===== config.mk =====
export PLATFORM = ihp-sg13g2
export DESIGN_NAME = varredura_linha_matriz_flat
export DESIGN_NICKNAME = d
export VERILOG_FILES = /design/src/rtl/varredura_linha_matriz_pkg.sv /design/src/rtl/varredura_linha_matriz_if.sv /design/src/rtl/divisor_varredura.sv /design/src/rtl/varredura_linha_matriz.sv /design/src/flat_wrapper.sv
export SDC_FILE = /design/constraint.sdc
export NUM_CORES = 1
export LEC_CHECK = 0
export BUFFER_PORTS_ARGS = -buffer_cell sg13g2_buf_1
export CAP_MARGIN = 20
export CORE_ASPECT_RATIO = 1.25
export CORE_MARGIN = 25
export CORE_UTILIZATION = 25
export CTS_CLUSTER_DIAMETER = 200
export DETAILED_ROUTE_END_ITERATION = 16
export PLACE_DENSITY = 0.47
export SETUP_SLACK_MARGIN = 0.5
export SYNTH_ARGS = -nofsm -noshare
export SYNTH_HDL_FRONTEND = slang
export SYNTH_HIERARCHICAL = 1
export SYNTH_SLANG_ARGS = --single-unit
export TNS_END_PERCENT = 20

===== constraint.sdc =====
create_clock -name clk -period 1.8 [get_ports clk]
set_input_delay 0.09 -clock clk [delete_from_list [all_inputs] [get_ports clk]]
set_output_delay 0.09 -clock clk [all_outputs]
set_load 0.005 [all_outputs]

===== src/rtl/varredura_linha_matriz_pkg.sv =====
// Shared types and defaults for the LED-matrix row scanner.
package varredura_linha_matriz_pkg;

  localparam int N_ROWS_DEF = 7;
  localparam int N_COLS_DEF = 5;
  localparam int CDL_W      = 4;
  localparam int CDC_W      = 3;

  typedef enum logic {
    IDLE = 1'b0,
    SCAN = 1'b1
  } state_t;

  typedef struct packed {
    logic [CDL_W-1:0] row;
    logic [CDC_W-1:0] col;
  } coord_t;

endpackage


===== src/rtl/varredura_linha_matriz_if.sv =====
// Coordinate handshake between a point source and the row scanner.
interface varredura_linha_matriz_if;
  import varredura_linha_matriz_pkg::*;

  logic [CDL_W-1:0] cdl;
  logic [CDC_W-1:0] cdc;
  logic             coord_valid;
  logic             coord_ready;

  modport master (output cdl, cdc, coord_valid, input coord_ready);
  modport slave  (input cdl, cdc, coord_valid, output coord_ready);
endinterface


===== src/rtl/divisor_varredura.sv =====
// Row-slot prescaler: tick is high on the last of every DIV cycles.
module divisor_varredura #(
  parameter int DIV = 4
) (
  input  logic clk,
  input  logic rst_n,
  input  logic clr,
  output logic tick
);
  localparam int CW = (DIV > 1) ? $clog2(DIV) : 1;

  logic [CW-1:0] cnt;

  assign tick = (cnt == CW'(DIV - 1));

  always_ff @(posedge clk) begin
    if (!rst_n || clr || tick) cnt <= '0;
    else                       cnt <= cnt + CW'(1);
  end
endmodule


===== src/rtl/varredura_linha_matriz.sv =====
// LED-matrix row scanner: accepts one point via valid/ready and swaps it
// onto the display only at frame boundaries so the image never tears.
module varredura_linha_matriz
  import varredura_linha_matriz_pkg::*;
#(
  parameter int N_ROWS = N_ROWS_DEF,
  parameter int N_COLS = N_COLS_DEF,
  parameter int DIV    = 4
) (
  input  logic                     clk,
  input  logic                     rst_n,
  varredura_linha_matriz_if.slave  coord,
  input  logic                     enable,
  output logic [N_ROWS-1:0]        linhas,
  output logic [N_COLS-1:0]        colunas,
  output logic                     frame_start,
  output logic                     coord_err
);
  localparam int RW = (N_ROWS > 1) ? $clog2(N_ROWS) : 1;
  localparam logic [RW-1:0] ROW_LAST = RW'(N_ROWS - 1);

  state_t        state, state_d;
  logic [RW-1:0] row_idx, row_d;
  coord_t        act, act_d, pend, pend_d, in_pt;
  logic          act_v, act_v_d;
  logic          rdy, rdy_d;
  logic          tick, fb, xfer, legal;
  logic          fs_d, err_d;
  logic [N_ROWS-1:0] linhas_d;
  logic [N_COLS-1:0] colunas_d;

  divisor_varredura #(.DIV(DIV)) u_div (
    .clk   (clk),
    .rst_n (rst_n),
    .clr   (state == IDLE),
    .tick  (tick)
  );

  assign in_pt = '{row: coord.cdl, col: coord.cdc};
  assign fb    = (state == SCAN) && tick && (row_idx == ROW_LAST);
  assign xfer  = coord.coord_valid && rdy;
  assign legal = !coord.cdl[CDL_W-1] && (coord.cdl < CDL_W'(N_ROWS))
                 && (coord.cdc < CDC_W'(N_COLS));

  // NOTE: every signal gets a default before any branch so no latch is inferred.
  always_comb begin
    state_d  = state;
    row_d    = row_idx;
    act_d    = act;
    act_v_d  = act_v;
    pend_d   = pend;
    rdy_d    = rdy;
    fs_d     = 1'b0;
    err_d    = 1'b0;

    case (state)
      IDLE: begin
        row_d = '0;
        if (enable) begin
          state_d = SCAN;
          fs_d    = 1'b1;
        end
      end
      SCAN: begin
        if (tick) begin
          if (row_idx == ROW_LAST) begin
            row_d = '0;
            if (enable) fs_d    = 1'b1;
            else        state_d = IDLE;
          end else begin
            row_d = row_idx + RW'(1);
          end
        end
      end
    endcase

    // Commit and transfer are exclusive: a commit needs pending full, a transfer needs it empty.
    if (fb && !rdy) begin
      act_d   = pend;
      act_v_d = 1'b1;
      rdy_d   = 1'b1;
    end

    if (xfer) begin
      if (!legal) begin
        err_d = 1'b1;
      end else if (state == IDLE) begin
        act_d   = in_pt;
        act_v_d = 1'b1;
      end else begin
        pend_d = in_pt;
        rdy_d  = 1'b0;
      end
    end

    // Outputs are decoded from next-state values so they line up with the new state.
    linhas_d  = '1;
    colunas_d = '0;
    if (state_d == SCAN) begin
      linhas_d = ~(N_ROWS'(1) << row_d);
      if (act_v_d && (act_d.row == CDL_W'(row_d)))
        colunas_d = N_COLS'(1) << act_d.col;
    end
  end

  // NOTE: sequential state uses non-blocking assignments so all flops update together.
  always_ff @(posedge clk) begin
    if (!rst_n) begin
      state       <= IDLE;
      row_idx     <= '0;
      act_v       <= 1'b0;
      rdy         <= 1'b1;
      linhas      <= '1;
      colunas     <= '0;
      frame_start <= 1'b0;
      coord_err   <= 1'b0;
    end else begin
      state       <= state_d;
      row_idx     <= row_d;
      act_v       <= act_v_d;
      rdy         <= rdy_d;
      linhas      <= linhas_d;
      colunas     <= colunas_d;
      frame_start <= fs_d;
      coord_err   <= err_d;
    end
  end

  // NOTE: point payloads need no reset; they are only observed through act_v / rdy.
  always_ff @(posedge clk) begin
    act  <= act_d;
    pend <= pend_d;
  end

  assign coord.coord_ready = rdy;
endmodule

===== src/flat_wrapper.sv =====
// flat-port wrapper written by rule: the top's interface ports become plain ports
module varredura_linha_matriz_flat import varredura_linha_matriz_pkg::*;
#(
  parameter int N_ROWS = N_ROWS_DEF,
  parameter int N_COLS = N_COLS_DEF,
  parameter int DIV    = 4
)
  (clk, rst_n, enable, linhas, colunas, frame_start, coord_err, coord_cdl, coord_cdc, coord_coord_valid, coord_coord_ready);
  varredura_linha_matriz_if coord_i ();
  input  logic clk;
  input  logic rst_n;
  input  logic enable;
  output logic [N_ROWS-1:0] linhas;
  output logic [N_COLS-1:0] colunas;
  output logic frame_start;
  output logic coord_err;
  input wire logic [$bits(coord_i.cdl)-1:0] coord_cdl;
  input wire logic [$bits(coord_i.cdc)-1:0] coord_cdc;
  input wire logic [$bits(coord_i.coord_valid)-1:0] coord_coord_valid;
  output wire logic [$bits(coord_i.coord_ready)-1:0] coord_coord_ready;
  assign coord_i.cdl = coord_cdl;
  assign coord_i.cdc = coord_cdc;
  assign coord_i.coord_valid = coord_coord_valid;
  assign coord_coord_ready = coord_i.coord_ready;
  varredura_linha_matriz #(.N_ROWS(N_ROWS), .N_COLS(N_COLS), .DIV(DIV)) u_core (.clk(clk), .rst_n(rst_n), .coord(coord_i), .enable(enable), .linhas(linhas), .colunas(colunas), .frame_start(frame_start), .coord_err(coord_err));
endmodule

==> results.txt, run 1 <==
status = completed
# rows = 32
Fin. Hold Viols = 0
Die Ht = 176 um
Crit-path slowest cell = dfrbpq_1
RSZ-0062 raised after global routing = yes
Mapped Cells = 163
setup violators final = 0
DP Cell Count = 225
Power per Cell Area = 451 nW/um^2
Crit. End Element = register
Final WS setup = 0.366 ns
worst hold path class = in -> reg
Iter 0 DRT Violations = 53
Synth Cell Area = 3170 sq um
largest net degree at the start of global routing = 9
core area = 12100 sq um
cells along the critical path = and2_2, nand2b_1, nor4_2, buf_4, mux2_2, mux2_1, a22oi_1, buf_4, nor4_2
synthesized area per cell = 19.5 sq um
Final ANT Viol Nets = 0
pins over their fanout limit = 0
WL/cell = 22.2 um
Clock Path Buffers = 2
Die ar. = 26500 sq um
top fanout value on the critical path = 8
DPL Wire Length = 4360 um
Num CTS Buffers = 9
GRT overflow = 0
P&R area growth vs syn = 21.3%
Starting Density = 26.3%
Tmin final = 1.43 ns
synthesized flop and latch total = 36
Routability Congestion = 0.477
Seq/Total Area, Yosys = 55.6%
peak supply drop = 0.00183 V
number of tapcells = 0
max-slew violation count = 0
ant diodes = 0
Tot GR Track Use = 3.13%
synth unique cells = 35
setup TNS = 0 ns
startpoint types = register
worst relative slew slack = 91.3%
DR pass1 iterations = 4
Vias = 1274
routed wire length = 5510 um
worst skew pair latency = 0.22 ns
htree depth = 3
global-route wire length before repair = 8600 um
fin util = 31.9%
Synth Warn # = 5
DRC = 0
max incr delay on CP = 0.19 ns
Setup WS pre-CTS = 0.270 ns
worst slew pin tran = 0.218 ns
arrival time worst endpoint = 1.51 ns
fin cells = 248
nets = 257
Vias/cell = 5.14
hold_buf cts = 0
LEAKAGE = 525 nW
critical path class = reg -> reg
fmax = 697 MHz
max cap viols = 0
TritonCTS clock tree = done
PortBufs = 25
number of global-route vias before repair = 1347
root buffer cell = buf_4
antenna violations before repair = 0
CP required = 1.88 ns
Clock Pin Slew Worst Setup and Hold Paths = 0.04 ns
Final Skew = 0.00498 ns
CTS Sinks = 36
Die X-Extent = 151 um
Final period util = 79.7%
I/O pins = 26
share of layout cells above drive strength 1 = 14.9%
-- layout make-up --
cell class / count / area [sq um]
clock buffer: 9 / 131
clock inverter: 4 / 21.8
fill: 817 / 8230
inverter: 8 / 56.2
multi-input combinational: 112 / 1270
sequential: 36 / 1770
tie: 36 / 261
timing repair buffer: 43 / 337
-- power breakdown --
group          internal (mW)  switching, mW  total [mW]
sequential              1.16         0.0252        1.18
clock                  0.190          0.184       0.374
combinational         0.0934         0.0883       0.182
total                   1.44          0.297        1.74
-- cell usage in the layout (no fill, tap or decap), types with 2 or more instances in the layout --
master and n:
mux2_2 9, mux2_1 8, nand3_1 5, xnor2_1 2, nand3b_1 2, nand4_1 2
and4_1 2, a21oi_1 4, nor2_1 13, o21ai_1 11, dfrbpq_1 34, nand2b_1 7
dfrbpq_2 2, buf_4 12, buf_1 38, nor3_1 3, buf_2 2, and2_1 6
nand2_1 11, nor4_1 2, nor4_2 4, a22oi_1 3, nor2b_1 7, inv_1 11
tiehi 36
-- synthesized netlist by cell type, drive strengths merged --
library cell | count | share of area, %
a21o | 1 | 0.40
a21oi | 5 | 1.6
a22oi | 3 | 1.0
and2 | 7 | 2.0
and3 | 1 | 0.40
and4 | 3 | 1.4
buf | 5 | 3.3
dfrbpq | 36 | 56
inv | 8 | 1.8
mux2 | 17 | 10
nand2 | 12 | 2.9
nand2b | 7 | 2.0
nand3 | 5 | 1.4
nand3b | 2 | 0.80
nand4 | 2 | 0.69
nor2 | 14 | 3.3
nor2b | 7 | 2.0
nor3 | 4 | 1.1
nor4 | 6 | 2.4
o21ai | 11 | 3.1
or2 | 2 | 0.63
or3 | 1 | 0.40
tiehi | 2 | 0.46
xnor2 | 2 | 0.92
-- worst max-delay path: cells and delay by family, from the launching register on --
family | cells | cell delay (ns)
AO/OA/AOI/OAI | 1 | 0.08
buffers and inverters | 2 | 0.28
flip-flops | 1 | 0.19
multiplexers | 2 | 0.33
AND/OR/NAND/NOR | 4 | 0.43
-- flip-flops by register name, indices dropped and copies added, names as in the netlist --
register and flops:
u_core/act 7, u_core/row_idx 3, u_core/u_div/cnt 2, u_core/act_v 1, u_core/pend 7, u_core/linhas 7, u_core/state 1, u_core/coord_err 1
u_core/colunas 5, u_core/frame_start 1, u_core/coord.coord_ready 1
-- path summary, 6_finish.rpt --
check	from	to	slack, ns	depth (start not counted)
min	enable	u_core/frame_start	0.05	2
min reg2reg	u_core/pend[3]	u_core/pend[3]	0.30	2
max reg2reg	u_core/u_div/cnt[1]	u_core/colunas[1]	0.37	9
max	u_core/u_div/cnt[1]	u_core/colunas[1]	0.37	9
-- layer usage --
metal / track usage (%) / routed length (um)
Metal4: 0 / 149
Metal2: 7.92 / 2980
Metal5: 0 / 0
Metal3: 4.90 / 2380
-- repair_timing --
action | in CTS | in global routing
cloned | 0 | 0
resized for setup | 3 | 4
setup buffers | 6 | 4
setup endpoints to repair | 5 | 15
pin swaps | 4 | 4
-- through the flow --
step / cell area, sq um / power, mW / hold WS (ns)
6_report: 3850 / 1.74 / 0.0476
5_1_grt: 3850 / 1.83 / 0.0121
4_1_cts: 3780 / 1.75 / 0.0253
3_5_place_dp: 3580 / 1.36 / 0.269
3_3_place_gp: 3580 / 1.36 / 0.265
2_1_floorplan: 3430 / 1.32 / 0.154
-- cell families (layout without fill, tap and decap cells) --
family | count (synthesis) | after routing | synth area share, %
AND/OR/NAND/NOR | 73 | 73 | 21.5
flip-flops | 36 | 36 | 55.6
AO/OA/AOI/OAI | 20 | 20 | 6.18
multiplexers | 17 | 17 | 10.2
buffers and inverters | 13 | 64 | 5.09
other | 2 | 36 | 0.458
XOR/XNOR | 2 | 2 | 0.915
Power figures use the tool's default switching activity.
==> run 2: changes to the inputs <==
--- a/config.mk
+++ b/config.mk
@@ -5,6 +5,7 @@
 export SDC_FILE = /design/constraint.sdc
 export NUM_CORES = 1
 export LEC_CHECK = 0
+export ABC_AREA = 1
 export BUFFER_PORTS_ARGS = -buffer_cell sg13g2_buf_1
 export CAP_MARGIN = 20
 export CORE_ASPECT_RATIO = 1.25
@@ -12,7 +13,7 @@
 export CORE_UTILIZATION = 25
 export CTS_CLUSTER_DIAMETER = 200
 export DETAILED_ROUTE_END_ITERATION = 16
-export PLACE_DENSITY = 0.47
+export PLACE_DENSITY = 0.49
 export SETUP_SLACK_MARGIN = 0.5
 export SYNTH_ARGS = -nofsm -noshare
 export SYNTH_HDL_FRONTEND = slang
==> constraint.sdc (replaced) <==
create_clock -name clk -period 1.2 [get_ports clk]
set_input_delay 0.06 -clock clk [delete_from_list [all_inputs] [get_ports clk]]
set_output_delay 0.06 -clock clk [all_outputs]
set_load 0.005 [all_outputs]
==> run 2 against run 1 <==
Compared with the run above:
- the run now ends with negative setup slack unresolved
- wire length is 5.8% higher
- sequential power is 48% higher
- global-route usage rose by 0.21 points
- setup slack got worse by 0.58 ns
- fmax rose by 1.6%
- critical path type unchanged
- core utilization up 4.0 points
- final cell count grew 31%
- sequential share of layout area down 4.5 points
==> results.txt, run 2 <==
synthesized area per cell = 16.1 sq um
Clock Pin Slew Worst Setup and Hold Paths = 0.04 ns
Pint = 2.14 mW
Final ANT Viol Nets = 0
global-route wire length before repair = 9190 um
most frequent cells in the layout = buf_1 (77), tiehi (36), dfrbpq_1 (34), inv_1 (27), nand2_1 (27)
arrival time worst endpoint = 1.51 ns
R2R depth = 14
routed wire length = 5830 um
number of global-route vias before repair = 1476
reg-to-reg endpoint = u_core/colunas[3]
worst hold path class = in -> reg
antenna violations before repair = 0
Setup WS pre-CTS = -0.260 ns
number of tapcells = 0
Synth Warn # = 5
Starting Density = 25.7%
clock share of power = 21.5%
Vias = 1455
sequential share of power = 67.2%
share of layout cells above drive strength 1 = 20.6%
fmax = 709 MHz
CTS Sinks = 36
# rows = 32
TritonCTS clock tree = done
Tmin final = 1.41 ns
largest family of logic cells by synthesized area = simple AND/OR/NAND/NOR gates
Power per Cell Area = 612 nW/um^2
Synth top area share = 57.6%
post-synthesis mux area share = 0.592%
DR pass1 iterations = 4
htree depth = 3
failing checks = negative setup slack
top fanout value on the critical path = 4
Metal3 GRT Util = 4.77%
ys flop type = dfrbpq_1
worst skew pair latency = 0.22 ns
worst slew pin tran = 0.203 ns
CP required = 1.30 ns
Regs by FF count = u_core/act (7), u_core/linhas (7), u_core/pend (7)
setup violators final = 9
synth unique cells = 25
post-synthesis xor/xnor area fraction = 0%
worst relative slew slack = 91.9%
area leader, netlist = dfrbpq_1
Clock Path Buffers = 2
pins over their fanout limit = 0
Tot GR Track Use = 3.34%
synthesized flop and latch total = 36
Fin. Hold Viols = 0
Hold Crit Depth = 2
Mapped Cells = 190
I/O pins = 26
Compound-Gate Fraction of Synth Area = 4.44%
peak supply drop = 0.00758 V
LEAKAGE = 486 nW
DRC = 0
critical path class = reg -> reg
Fin Hold WS = 0.0241 ns
most common cell after layout, fill and taps aside = buf_1
WL/cell = 17.9 um
Num CTS Buffers = 9
Die X-Extent = 149 um
flop2flop setup slack = -0.21 ns
largest net degree at the start of global routing = 9
global routing's busiest layer = Metal2
root buffer cell = buf_4
post-synthesis simple-gate area fraction = 29.5%
nets = 334
DP Cell Count = 299
max cap viols = 0
GRT overflow = 0
Net Sw Power = 468 uW
Metal2 Use GR = 9.02%
Die Ht = 174 um
max-slew violation count = 0
Hold EP = u_core/coord.coord_ready
Synth top cells by count = dfrbpq_1 (36), nand2_1 (32), inv_1 (26)
ant diodes = 0
core area = 11900 sq um
Die ar. = 25900 sq um
Final period util = 118%
Iter 0 DRT Violations = 46
Routability Congestion = 0.483
startpoint types = register
status = finished with violations
P&R area growth vs syn = 39.3%
fin cells = 325
count leader, synth = dfrbpq_1
DPL Wire Length = 4760 um
Final Skew = 0.00424 ns
Tot Pwr = 2.61 mW
Final WS setup = -0.211 ns
Vias/cell = 4.48
Hold Crit Start = rst_n
GRT Metal4 Usage = 0%
combinational cell fraction of total power = 11.3%
RSZ-0062 raised after global routing = yes
Synth Cell Area = 3060 sq um
RR Startpoint = u_core/u_div/cnt[1]
Seq/Total Area, Yosys = 57.6%
fin util = 35.9%
Area contributors post-synth = dfrbpq_1 (58%), nand2_1 (7.6%), nor2_1 (5.0%)
Crit. End Element = register
Sw Ratio = 17.9%
PortBufs = 25
[run 2: cell types whose count changed in the layout (fill, tap and decap cells not counted), moves of 5 or more]
cell / change
mux2_1: -7
nand2b_1: -5
buf_1: +39
buf_2: +8
and2_1: -6
nand3_1: +7
inv_1: +16
nand2_1: +16
o21ai_1: -8
mux2_2: -9
nor3_2: +8
nor2_2: +8
nand2_2: +13
[run 2: power groups by stage]
stage                     clock, mW  sequential, mW  combinational, mW
after floorplan                   0            1.76              0.160
after global placement            0            1.77              0.251
after detailed placement          0            1.77              0.251
after CTS                     0.592            1.75              0.281
after global routing          0.645            1.76              0.337
final                         0.562            1.75              0.295
[run 2: how the worst max path moves through the flow]
stage | from | to | slack [ns]
after floorplan | u_core/u_div/cnt[0] | u_core/colunas[0] | -0.12
after global placement | u_core/u_div/cnt[0] | u_core/colunas[0] | -0.24
after detailed placement | u_core/u_div/cnt[0] | u_core/colunas[3] | -0.26
after CTS | u_core/u_div/cnt[1] | u_core/colunas[3] | -0.21
after global routing | u_core/u_div/cnt[1] | u_core/colunas[0] | -0.34
final | u_core/u_div/cnt[1] | u_core/colunas[3] | -0.21
[run 2: layout make-up]
type                    instances  area (sq um)
flip-flops and latches         36          1770
clock buffers                   9           131
inverters                      29           180
fillers                       814          7640
multi-input cells             119          1160
clock inverters                 4          21.8
tie cells                      36           261
repair buffers                 92           751
[run 2: critical path, cell delays in order (launching register included)]
cell,delay (ns)
dfrbpq_2,0.19
nand2_2,0.06
inv_2,0.04
nand2_2,0.05
nor3_2,0.08
buf_2,0.12
nand4_1,0.14
nand2_1,0.09
nand2_2,0.05
nand3_1,0.05
nand2_2,0.05
nor2_2,0.07
nand3_1,0.09
buf_2,0.13
nor3_2,0.09
[run 2: per-layer routing]
metal / vias up / wire length (um)
Metal1: 864 / -
Metal4: 0 / 89
Metal3: 13 / 2160
Metal2: 578 / 3580
Metal5: - / 0
[run 2: per-stage QoR]
step	cell area [sq um]	TNS [ns]
after floorplan	3310	-0.472
after global placement	3900	-1.05
after detailed placement	3900	-1.18
after CTS	4190	-1.16
after global routing	4270	-2.54
final	4270	-1.19
[run 2: repair_timing]
item                                    4_1_cts  5_1_grt
setup buffers                                 8        4
pin swaps                                     8        9
hold buffers                                  1        0
hold endpoints to repair                      1        0
endpoints found under the setup margin       33       36
resized for setup                            17       10
cloned                                        0        0
[run 2: cell families (layout without fill, tap and decap cells)]
group,count (synthesis),count (layout)
and+or+nand+nor,104,104
other,2,36
buffers and inverters,33,134
DFF,36,36
muxes,1,1
AOI/OAI and AO/OA,14,14
==> run 3: changes to the inputs <==
--- a/config.mk
+++ b/config.mk
@@ -8,12 +8,14 @@
 export ABC_AREA = 1
 export BUFFER_PORTS_ARGS = -buffer_cell sg13g2_buf_1
 export CAP_MARGIN = 20
+export CELL_PAD_IN_SITES_DETAIL_PLACEMENT = 1
+export CELL_PAD_IN_SITES_GLOBAL_PLACEMENT = 1
 export CORE_ASPECT_RATIO = 1.25
 export CORE_MARGIN = 25
 export CORE_UTILIZATION = 25
 export CTS_CLUSTER_DIAMETER = 200
 export DETAILED_ROUTE_END_ITERATION = 16
-export PLACE_DENSITY = 0.49
+export PLACE_DENSITY = 0.57
 export SETUP_SLACK_MARGIN = 0.5
 export SYNTH_ARGS = -nofsm -noshare
 export SYNTH_HDL_FRONTEND = slang
==> run 3 against run 2 <==
Compared with the run above:
- the run still ends with negative setup slack unresolved
- critical endpoint is now u_core/colunas[0]
- wire length rose by 13%
- critical path type unchanged
- core utilization is 0.41 points higher
- non-clock buffer count fell by 1
- clock power up 2%
- critical path depth grew 2
- final cell count is 0.31% lower
==> results.txt, run 3 (synthesis results as in run 2) <==
fmax = 687 MHz
RSZ-0062 raised after global routing = yes
number of tapcells = 0
Worst path most repeated cell = nand2_2
fin util = 36.3%
Sw Ratio = 18.6%
GRT overflow = 0
Die X-Extent = 149 um
Setup crit end = u_core/colunas[0]
share of layout cells above drive strength 1 = 22.8%
flop2flop setup slack = -0.25 ns
Setup WS pre-CTS = -0.229 ns
startpoint types = register
core area = 11900 sq um
CP required = 1.30 ns
Fin Hold WS = 0.0138 ns
DRC = 0
Tmin final = 1.45 ns
Final period util = 121%
Final Skew = 0.00401 ns
Pint = 2.14 mW
nets = 333
largest net degree at the start of global routing = 9
root buffer cell = buf_4
antenna violations before repair = 0
worst skew pair latency = 0.23 ns
PortBufs = 25
pins over their fanout limit = 0
Num CTS Buffers = 9
ant diodes = 0
worst slew pin tran = 0.225 ns
Die Ht = 174 um
status = finished with violations
clock share of power = 21.8%
Tot GR Track Use = 3.67%
setup violators final = 8
Starting Density = 25.7%
htree depth = 3
most frequent cells in the layout = buf_1 (74), tiehi (36), dfrbpq_1 (33), nand2_1 (27), inv_1 (26)
R2R depth = 16
Die ar. = 25900 sq um
Fin. Hold Viols = 0
Final WS setup = -0.255 ns
Final ANT Viol Nets = 0
WL/cell = 20.4 um
max cap viols = 0
P&R area growth vs syn = 40.9%
combinational cell fraction of total power = 11.1%
peak supply drop = 0.00735 V
routed wire length = 6610 um
Regs by FF count = u_core/act (7), u_core/linhas (7), u_core/pend (7)
failing checks = negative setup slack
Crit-path slowest cell = dfrbpq_2
Setup crit start = u_core/u_div/cnt[1]
Iter 0 DRT Violations = 65
Net Sw Power = 487 uW
top fanout value on the critical path = 8
global-route wire length before repair = 10200 um
Vias/cell = 4.63
arrival time worst endpoint = 1.55 ns
worst hold path class = in -> reg
Crit. End Element = register
RR Startpoint = u_core/u_div/cnt[1]
max incr delay on CP = 0.19 ns
DR pass1 iterations = 4
I/O pins = 26
TritonCTS clock tree = done
Clock Path Buffers = 2
cells along the critical path = nand2_2, inv_2, nand2_2, nor3_2, nand3_1, buf_8, nand2_2, nand2_2, nand2_2, nand2_2, nand2_2, nand2_2, nor2_2, nand3_1, buf_4, nor3_2
Routability Congestion = 0.481
critical path class = reg -> reg
Fill cells = 895
sequential share of power = 67.1%
# rows = 32
DPL Wire Length = 5260 um
max-slew violation count = 0
most common cell after layout, fill and taps aside = buf_1
Vias = 1501
number of global-route vias before repair = 1567
reg-to-reg endpoint = u_core/colunas[0]
Power per Cell Area = 608 nW/um^2
Clock Pin Slew Worst Setup and Hold Paths = 0.04 ns
worst relative slew slack = 91.0%
CTS Sinks = 36
LEAKAGE = 462 nW
==> run 3: changes by cell type in the layout (fill, tap and decap cells not counted), moves of 2 or more <==
cell	change
a21oi_1	-3
nor3_2	-2
buf_1	-3
buf_4	+2
buf_2	-2
a21oi_2	+3
buf_8	+3
nor3_1	+2
==> run 3: metrics by stage <==
stage                     power (mW)  std cells  cell area (sq um)  setup TNS, ns
after floorplan                 1.92        224               3310         -0.472
after global placement          2.03        302               3920         -0.946
after detailed placement        2.04        302               3920          -1.27
after CTS                       2.64        320               4150          -1.25
after global routing            2.75        324               4320          -2.83
final                           2.62        324               4320          -1.49
==> run 3: area by class of cell <==
| type | instances | area (sq um) | share of cell area [%] |
|---|---|---|---|
| sequential | 36 | 1770 | 41.0 |
| clock buffer | 9 | 131 | 3.03 |
| timing repair buffer | 91 | 795 | 18.4 |
| inverter | 29 | 181 | 4.20 |
| tie | 36 | 261 | 6.05 |
| clock inverter | 4 | 21.8 | 0.504 |
| multi-input combinational | 119 | 1160 | 26.8 |
==> run 3: how the worst min path moves through the flow <==
stage,startpoint,endpoint,slack (ns),depth (start not counted)
final,enable,u_core/frame_start,0.01,3
after global routing,enable,u_core/frame_start,0.009,3
after floorplan,rst_n,u_core/coord.coord_ready,0.13,1
after global placement,enable,u_core/frame_start,0.24,3
after detailed placement,enable,u_core/frame_start,0.24,3
after CTS,enable,u_core/frame_start,0.003,3
==> run 3: worst max-delay path: cells and delay by family (launching register included) <==
kind / cells / cell delay [ns]
buffers and inverters: 3 / 0.27
and+or+nand+nor: 13 / 0.86
DFF: 1 / 0.19
==> run 3: per-layer routing <==
metal	track usage (%)	routed length, um	vias to the layer above	share of wire (%)
Metal1	-	-	859	-
Metal2	9.70	4050	630	61
Metal3	5.17	2420	12	37
Metal4	0.313	138	0	2.1
Metal5	0	0	-	0
==> run 3: repair_timing <==
action	in CTS	in global routing
endpoints found under the setup margin	34	35
setup buffers	5	4
hold buffers	0	0
gates resized for setup	17	24
pin swaps	5	10
endpoints found under the hold margin	0	0
==> run 3: power groups by stage <==
stage          sequential [mW]  combinational [mW]  clock, mW
6_report                  1.76               0.291      0.573
3_5_place_dp              1.78               0.264          0
5_1_grt                   1.77               0.332      0.647
2_1_floorplan             1.76               0.160          0
4_1_cts                   1.76               0.276      0.602
3_3_place_gp              1.77               0.261          0
